==> config.mk <==
export PLATFORM = asap7
export DESIGN_NAME = pcoeff_sum_accumulator
export DESIGN_NICKNAME = d
export VERILOG_FILES = /design/src/rtl/pcoeff_sum_accumulator.sv
export SDC_FILE = /design/constraint.sdc
export NUM_CORES = 1
export LEC_CHECK = 0
export ABC_CLOCK_PERIOD_IN_PS = 940
export BUFFER_PORTS_ARGS = -buffer_cell BUFx2_ASAP7_75t_R
export CAP_MARGIN = 5
export CORE_ASPECT_RATIO = 0.9
export CORE_UTILIZATION = 57
export CORNER = TC
export DETAILED_ROUTE_END_ITERATION = 8
export PLACE_DENSITY = 0.76
export SYNTH_ARGS = -nofsm -noshare
export SYNTH_HDL_FRONTEND = slang
export SYNTH_SLANG_ARGS = --single-unit
export TNS_END_PERCENT = 5
==> constraint.sdc <==
# times in ps, capacitances in fF
create_clock -name clk -period 940 [get_ports clk]
set_input_delay 47 -clock clk [delete_from_list [all_inputs] [get_ports clk]]
set_output_delay 47 -clock clk [all_outputs]
set_load 1 [all_outputs]
==> src/rtl/pcoeff_sum_accumulator.sv <==
// Batch accumulator of 2^connectCount terms feeding a show-ahead output queue.
// Define PCOEFF_TERM_COUNT_EN to add a per-batch termCount output.
module pcoeff_sum_accumulator #(
    parameter int unsigned SUM_WIDTH            = 48,
    parameter int unsigned OUT_FIFO_DEPTH_LOG2  = 3,
    parameter int unsigned OUT_FIFO_ALMOST_FULL = 5
) (
    input  logic                 clk,
    input  logic                 rst,
    input  logic                 resultValid,
    input  logic [5:0]           connectCount,
    input  logic                 lastOfBatch,
    input  logic                 eccStatusIn,
    output logic                 slowDownInput,
    output logic                 sumValid,
    input  logic                 sumReady,
    output logic [SUM_WIDTH-1:0] sumOut,
    output logic                 sumOverflow,
    output logic                 eccStatus,
    output logic                 queueOverflow
`ifdef PCOEFF_TERM_COUNT_EN
    ,
    output logic [15:0]          termCount
`endif
);

    localparam int Depth = 1 << OUT_FIFO_DEPTH_LOG2;
    localparam int PtrW  = OUT_FIFO_DEPTH_LOG2 + 1;

    // S1 input register
    logic                 s1_valid_q, s1_last_q;
    logic [5:0]           s1_count_q;
    // S2 decoded term
    logic                 s2_valid_q, s2_last_q, s2_tovf_q;
    logic [SUM_WIDTH-1:0] s2_term_q, s2_term_d;
    logic                 s2_tovf_d;
    // S3 accumulator
    logic [SUM_WIDTH-1:0] acc_q, acc_d;
    logic                 bovf_q, bovf_d, bovf_next;
    logic [SUM_WIDTH:0]   acc_sum;
    // Closed-batch register feeding the queue write
    logic                 push_valid_q, push_valid_d;
    logic [SUM_WIDTH-1:0] push_sum_q, push_sum_d;
    logic                 push_ovf_q, push_ovf_d;
    // Queue
    logic [SUM_WIDTH-1:0] mem_sum_q [Depth];
    logic                 mem_ovf_q [Depth];
    logic [PtrW-1:0]      wr_ptr_q, rd_ptr_q, occ;
    logic [PtrW-2:0]      wr_idx, rd_idx;
    logic                 full, pop, push, drop;
    logic                 ecc_q, qovf_q, slow_q, slow_d;
`ifdef PCOEFF_TERM_COUNT_EN
    logic [15:0]          cnt_q, cnt_d, cnt_inc;
    logic [15:0]          push_cnt_q, push_cnt_d;
    logic [15:0]          mem_cnt_q [Depth];
`endif

    always_comb begin
        s2_term_d = '0;
        s2_tovf_d = 1'b0;
        if (32'(s1_count_q) < SUM_WIDTH) begin
            s2_term_d[s1_count_q] = 1'b1;
        end else begin
            s2_tovf_d = 1'b1;
        end
    end

    always_comb begin
        acc_sum      = {1'b0, acc_q} + {1'b0, s2_term_q};
        bovf_next    = bovf_q | acc_sum[SUM_WIDTH] | s2_tovf_q;
        acc_d        = acc_q;
        bovf_d       = bovf_q;
        push_valid_d = 1'b0;
        push_sum_d   = push_sum_q;
        push_ovf_d   = push_ovf_q;
`ifdef PCOEFF_TERM_COUNT_EN
        cnt_inc      = (cnt_q == 16'hFFFF) ? cnt_q : cnt_q + 16'd1;
        cnt_d        = cnt_q;
        push_cnt_d   = push_cnt_q;
`endif
        if (s2_valid_q) begin
            if (s2_last_q) begin
                // Close the batch; the next valid term starts a fresh sum.
                acc_d        = '0;
                bovf_d       = 1'b0;
                push_valid_d = 1'b1;
                push_sum_d   = acc_sum[SUM_WIDTH-1:0];
                push_ovf_d   = bovf_next;
`ifdef PCOEFF_TERM_COUNT_EN
                cnt_d        = '0;
                push_cnt_d   = cnt_inc;
`endif
            end else begin
                acc_d  = acc_sum[SUM_WIDTH-1:0];
                bovf_d = bovf_next;
`ifdef PCOEFF_TERM_COUNT_EN
                cnt_d  = cnt_inc;
`endif
            end
        end
    end

    always_comb begin
        occ    = wr_ptr_q - rd_ptr_q;
        full   = occ[PtrW-1];
        wr_idx = wr_ptr_q[PtrW-2:0];
        rd_idx = rd_ptr_q[PtrW-2:0];
        pop    = sumValid && sumReady;
        push   = push_valid_q && (!full || pop);
        drop   = push_valid_q && full && !pop;
        slow_d = 32'(occ) > OUT_FIFO_ALMOST_FULL;
    end

    always_ff @(posedge clk) begin
        if (rst) begin
            s1_valid_q   <= 1'b0;
            s1_last_q    <= 1'b0;
            s1_count_q   <= '0;
            s2_valid_q   <= 1'b0;
            s2_last_q    <= 1'b0;
            s2_tovf_q    <= 1'b0;
            s2_term_q    <= '0;
            acc_q        <= '0;
            bovf_q       <= 1'b0;
            push_valid_q <= 1'b0;
            push_sum_q   <= '0;
            push_ovf_q   <= 1'b0;
            wr_ptr_q     <= '0;
            rd_ptr_q     <= '0;
            ecc_q        <= 1'b0;
            qovf_q       <= 1'b0;
            slow_q       <= 1'b0;
            for (int i = 0; i < Depth; i++) begin
                mem_sum_q[i] <= '0;
                mem_ovf_q[i] <= 1'b0;
`ifdef PCOEFF_TERM_COUNT_EN
                mem_cnt_q[i] <= '0;
`endif
            end
`ifdef PCOEFF_TERM_COUNT_EN
            cnt_q      <= '0;
            push_cnt_q <= '0;
`endif
        end else begin
            s1_valid_q   <= resultValid;
            s1_last_q    <= lastOfBatch;
            s1_count_q   <= connectCount;
            s2_valid_q   <= s1_valid_q;
            s2_last_q    <= s1_last_q;
            s2_tovf_q    <= s2_tovf_d;
            s2_term_q    <= s2_term_d;
            acc_q        <= acc_d;
            bovf_q       <= bovf_d;
            push_valid_q <= push_valid_d;
            push_sum_q   <= push_sum_d;
            push_ovf_q   <= push_ovf_d;
            ecc_q        <= ecc_q | eccStatusIn;
            qovf_q       <= qovf_q | drop;
            slow_q       <= slow_d;
            if (push) begin
                mem_sum_q[wr_idx] <= push_sum_q;
                mem_ovf_q[wr_idx] <= push_ovf_q;
`ifdef PCOEFF_TERM_COUNT_EN
                mem_cnt_q[wr_idx] <= push_cnt_q;
`endif
                wr_ptr_q <= wr_ptr_q + PtrW'(1);
            end
            if (pop) begin
                rd_ptr_q <= rd_ptr_q + PtrW'(1);
            end
`ifdef PCOEFF_TERM_COUNT_EN
            cnt_q      <= cnt_d;
            push_cnt_q <= push_cnt_d;
`endif
        end
    end

    assign sumValid      = (wr_ptr_q != rd_ptr_q);
    assign sumOut        = mem_sum_q[rd_idx];
    assign sumOverflow   = mem_ovf_q[rd_idx];
    assign eccStatus     = ecc_q;
    assign queueOverflow = qovf_q;
    assign slowDownInput = slow_q;
`ifdef PCOEFF_TERM_COUNT_EN
    assign termCount     = mem_cnt_q[rd_idx];
`endif

endmodule
# Word level (Yosys, flattened, before mapping)
# Memories as Yosys holds them, arrays and structs flattened. A register that Yosys moved wholly into a read port is not among the register bits.
# Cells that the tools add are included.
# classes
addsub	4
bitwise	6
n_eq_ne	1
magnitude_cmp	4
reduce_logical	13
n_mux	21
# op_table
cell	n
2-to-1 mux 48 bit	2
adder 48 x 48 -> 49 bit	1
OR reduction 48 bit	1
2-to-1 mux 3 bit	6
2-to-1 mux 1 bit	12
adder 4 x 1 -> 4 bit (second input constant)	2
less-than comparator 6 x 7 -> 1 bit (second input constant)	1
demux 1 bit (select 6 bit)	1
greater-or-equal comparator 6 x 1 -> 1 bit (second input constant)	1
less-than comparator 6 bit (second input constant)	1
logical AND 1 bit	5
> comparator 4 x 3 -> 1 bit (second input constant)	1
!= test 4 bit	1
bitwise OR 1 bit	4
OR reduction 2 bit	2
subtractor 4 bit	1
zero test 1 bit	2
inverter 1 bit	2
AND reduction 2 bit	1
logical OR 1 bit	1
OR reduction 1 bit	1
# totals
reg_bits	169
mem_count	2
inputBits	12
out_inout_bits	53
mem_bits_rw	392
wordCells	68
# memory_table
memory	words	word_bits	rd	rd_clocked_by_memory_dff	write_ports	line_no	rtl
mem_sum_q	8	48	1	1	8	46	logic [SUM_WIDTH-1:0] mem_sum_q [Depth];
mem_ovf_q	8	1	1	1	8	47	logic mem_ovf_q [Depth];

# Longest topological paths before layout
# logic_depth
depth_word	9
mapped_depth	14
mapped_depth_nobuf	11

# Worst setup path before layout
# No wires, ideal clock.
# synth_timing
kind	register to register
start	register acc_q[0]
end	register bovf_q
arrival_ps	388.6
n_path_buf	0
t_required_ps	922.2
synth_period_minus_slack_ps	406.4
stages_incl_launch_ff	12
slack_ps	533.6
setup_time_ps	17.8
path_cell_list	DFFHQNx1 > NOR2x1 > FAx1 > MAJx2 > OA21x2 > OA211x2 > OAI21x1 > AO21x1 > AO21x1 > AO21x1 > AND5x1 > OA21x2
# synth_via
elab_chain_cells	4
# synth_rtl
item	line_no	rtl
start, declared	38	logic [SUM_WIDTH-1:0] acc_q, acc_d;
start signal, assigned	123	acc_q <= '0;
start signal, assigned	152	acc_q <= acc_d;
adder 48 x 48 -> 49 bit	69	acc_sum = {1'b0, acc_q} + {1'b0, s2_term_q};
bitwise OR 1 bit (2 in series)	70	bovf_next = bovf_q | acc_sum[SUM_WIDTH] | s2_tovf_q;
2-to-1 mux 1 bit	82	if (s2_last_q) begin
end signal, assigned	153	bovf_q <= bovf_d;
end, declared	39	logic bovf_q, bovf_d, bovf_next;
# No other way between the ends.
# A chain may end at the register's enable or synchronous reset.

==> flow_metrics.env <==
export IMPL_wl_per_cell_um=2.765
export IMPL_rsz0062_at_grt="false"
export IMPL_clk_latency_ps=110
export IMPL_clkSinkCount=564
export IMPL_drtPass1Iterations=4
export IMPL_first_global_vias=26060
export IMPL_antenna_left=0
export IMPL_path_max_fanout=85
export IMPL_fin_crit_sh=0.7143
export IMPL_p_leak_nw=442.3
export IMPL_grt_pass1_wl_um=14150
export IMPL_syn_nets=3264
export IMPL_worstPathArrival_ps=624
export IMPL_critPathKind="flip-flop to output port"
export IMPL_fillers=3634
export IMPL_status="finished, violations left"
export IMPL_wl_m4_um=1042
export IMPL_drt_total_wl_um=9320
export IMPL_slew_headroom=0.1658
export IMPL_wl_m2_um=3533
export IMPL_die_w_um=30.86
export IMPL_synth_top_flop_cell="DFFHQNx1"
export IMPL_maxCapViolCount=0
export IMPL_cp_end_kind="output port"
export IMPL_crit_required_ps=893
export IMPL_dp_hpwl_um=6033
export IMPL_htree_levels=1
export IMPL_ys_ff_latch=564
export IMPL_ys_async_sr_fraction=0
export IMPL_placementRows=95
export IMPL_synth_common_cells="DFFHQNx1, OR3x1, OAI21x1, BUFx2, NAND2x1"
export IMPL_coreArea_um2=738.3
export IMPL_viasPerCell=8.737
export IMPL_worstHoldPathType="primary input to flip-flop"
export IMPL_seq_area_um2=164.5
export IMPL_cts_max_path_buffers=3
export IMPL_multi_input_area_um2=228.2
export IMPL_yosys_area_top_type="DFFHQNx1"
export IMPL_synth_most_common_cell="DFFHQNx1"
export IMPL_slowest_stage="BUFx3"
export IMPL_syn_area_per_cell_um2=0.1314
export IMPL_fin_util=0.5883
export IMPL_io_pin_count=65
export IMPL_fin_crit_ps=671.5
export IMPL_finalHoldViolCount=1
export IMPL_area_growth_pct=1.659
export IMPL_synthDistinctLibCells=48
export IMPL_ys_seq_area_frac=0.3850
export IMPL_grt_total_usage=0.1247
export IMPL_vias=29450
export IMPL_violations="negative hold slack"
export IMPL_finalSetupViolCount=0
export IMPL_syn_inst=3251
export IMPL_die_h_um=27.97
export IMPL_crit_path_start_kind="flip-flop"
export IMPL_nNetsFinal=3122
export IMPL_yosys_top_cells_area="DFFHQNx1, OAI21x1, OR3x1"
export IMPL_crit_path_max_incr_delay_ps=105
export IMPL_synth_top_area_frac=0.3850
export IMPL_place_gp_congestion=0.6108
export IMPL_holdWs_ps=-0.4932
export IMPL_skew_ps=14.98
export IMPL_fin_setup_tns_ps=0
export IMPL_crit_path_cell_trace="BUFx10 > BUFx24 > BUFx3 > OA211x2 > OR3x1 > OA21x2 > BUFx2"
export IMPL_clkTransAtPathRegs_ps=19
export IMPL_grt_overflow=0
export IMPL_antenna_cells=0
export IMPL_syn_area_um2=427.2
export IMPL_pwr_density_cell_mw_per_mm2=2949
export IMPL_yosysWarnings=1
export IMPL_ir_drop_mv=1.939
export IMPL_drtIter0Drc=840
export IMPL_slew_violations=0
export IMPL_post_route_cells_drive_above_1_share=0.2703
export IMPL_start_util=0.5787
export IMPL_drc=0
export IMPL_cts_buffers=30
export IMPL_worstMarginPinSlew_ps=266.9
export IMPL_grt_max_degree=135
export IMPL_cts_tree="done"
export IMPL_clockRootBuffer="BUFx8"
export IMPL_wl_m3_um=4591
export IMPL_numPortBuffers=64
export IMPL_max_freq_mhz=1489
export IMPL_die_area_um2=863.2
-- layout make-up --
cell class              count  area share
repair buffers            128     0.02424
well taps                 238     0.01598
inverters                 239     0.02434
clock buffers              48     0.02716
multi-input cells        2146      0.5255
clock inverters             8    0.003928
flip-flops and latches    564      0.3788
-- routing by layer --
layer	share of wire	track usage
M2	0.38	0.3103
M3	0.49	0.2598
M4	0.11	0.01988
M5	0.016	0.01335
M6	0.00011	0
M7	0	0
-- through the flow --
| step | instances | cell area (um2) | setup slack [ps] | hold slack [ps] | total power, mW |
|---|---|---|---|---|---|
| finish | 3371 | 434.3 | 268.5 | -0.4932 | 1.281 |
| global route | 3371 | 434.3 | 290.1 | 2.204 | 1.301 |
| CTS | 3370 | 433.9 | 318.6 | 0.4374 | 1.283 |
| detailed placement | 3285 | 418.3 | 389.0 | 49.20 | 0.7818 |
| global placement | 3285 | 418.3 | 402.7 | 49.30 | 0.7812 |
| floorplan | 3251 | 427.2 | 533.6 | 48.86 | 0.7787 |
-- power by group --
group          switching (mW)  internal, mW
Clock                   0.255         0.268
Sequential            0.00683         0.712
Combinational          0.0248        0.0132
Total                   0.287         0.994
-- sequential cells by signal (all words and copies together), names as in the netlist, 4 cells and up, named ones only --
register	flops
mem_sum_q	384
s1_count_q	6
acc_q	48
push_sum_q	48
mem_ovf_q	8
wr_ptr_q	4
rd_ptr_q	4
s2_term_q	48
-- timing repair --
item                                   in CTS  in global routing
hold buffers                               29                  0
gates resized for setup                     0                  0
endpoints found under the hold margin      14                  0
setup buffers                               0                  0
-- placed cells by master (no fill, tap or decap), types with 37 or more instances in the layout --
| cell | instances |
|---|---|
| AND2x2 | 103 |
| AND4x1 | 37 |
| AO21x1 | 103 |
| BUFx2 | 101 |
| DFFHQNx1 | 561 |
| INVx1 | 235 |
| NAND2x1 | 241 |
| NOR2x1 | 53 |
| OA211x2 | 199 |
| OA21x2 | 90 |
| OAI21x1 | 416 |
| OAI22x1 | 67 |
| OR2x2 | 84 |
| OR3x1 | 427 |
| XNOR2x2 | 53 |
| XOR2x2 | 55 |
-- worst max-delay path: cells and delay by family (launching register included) --
family | cells | cell delay [ps]
AND/OR/NAND/NOR | 1 | 31
AO/OA/AOI/OAI | 2 | 85
buffers and inverters | 4 | 216
flip-flops | 1 | 80
-- path summary, 6_finish.rpt --
check | startpoint | end | slack (ps) | cells past startpoint
worst max-delay path | flip-flop | sumOut[43] | 269 | 7
worst min-delay path | rst | s2_last_q | -0.5 | 3
worst max register to register | wr_ptr_q[1] | mem_sum_q[7][29] | 363 | 9
worst min register to register | s1_last_q | s2_last_q | 45 | 1
-- cell families after synthesis --
group,count (synthesis),share of synthesized area
flip-flops,564,0.3850
buffers and inverters,541,0.08085
AO/OA/AOI/OAI,981,0.2679
XOR/XNOR,110,0.04136
AND/OR/NAND/NOR,1024,0.2153
adder cells (fa/ha/maj),31,0.009692
No activity file was read; power rests on OpenSTA's default activity.
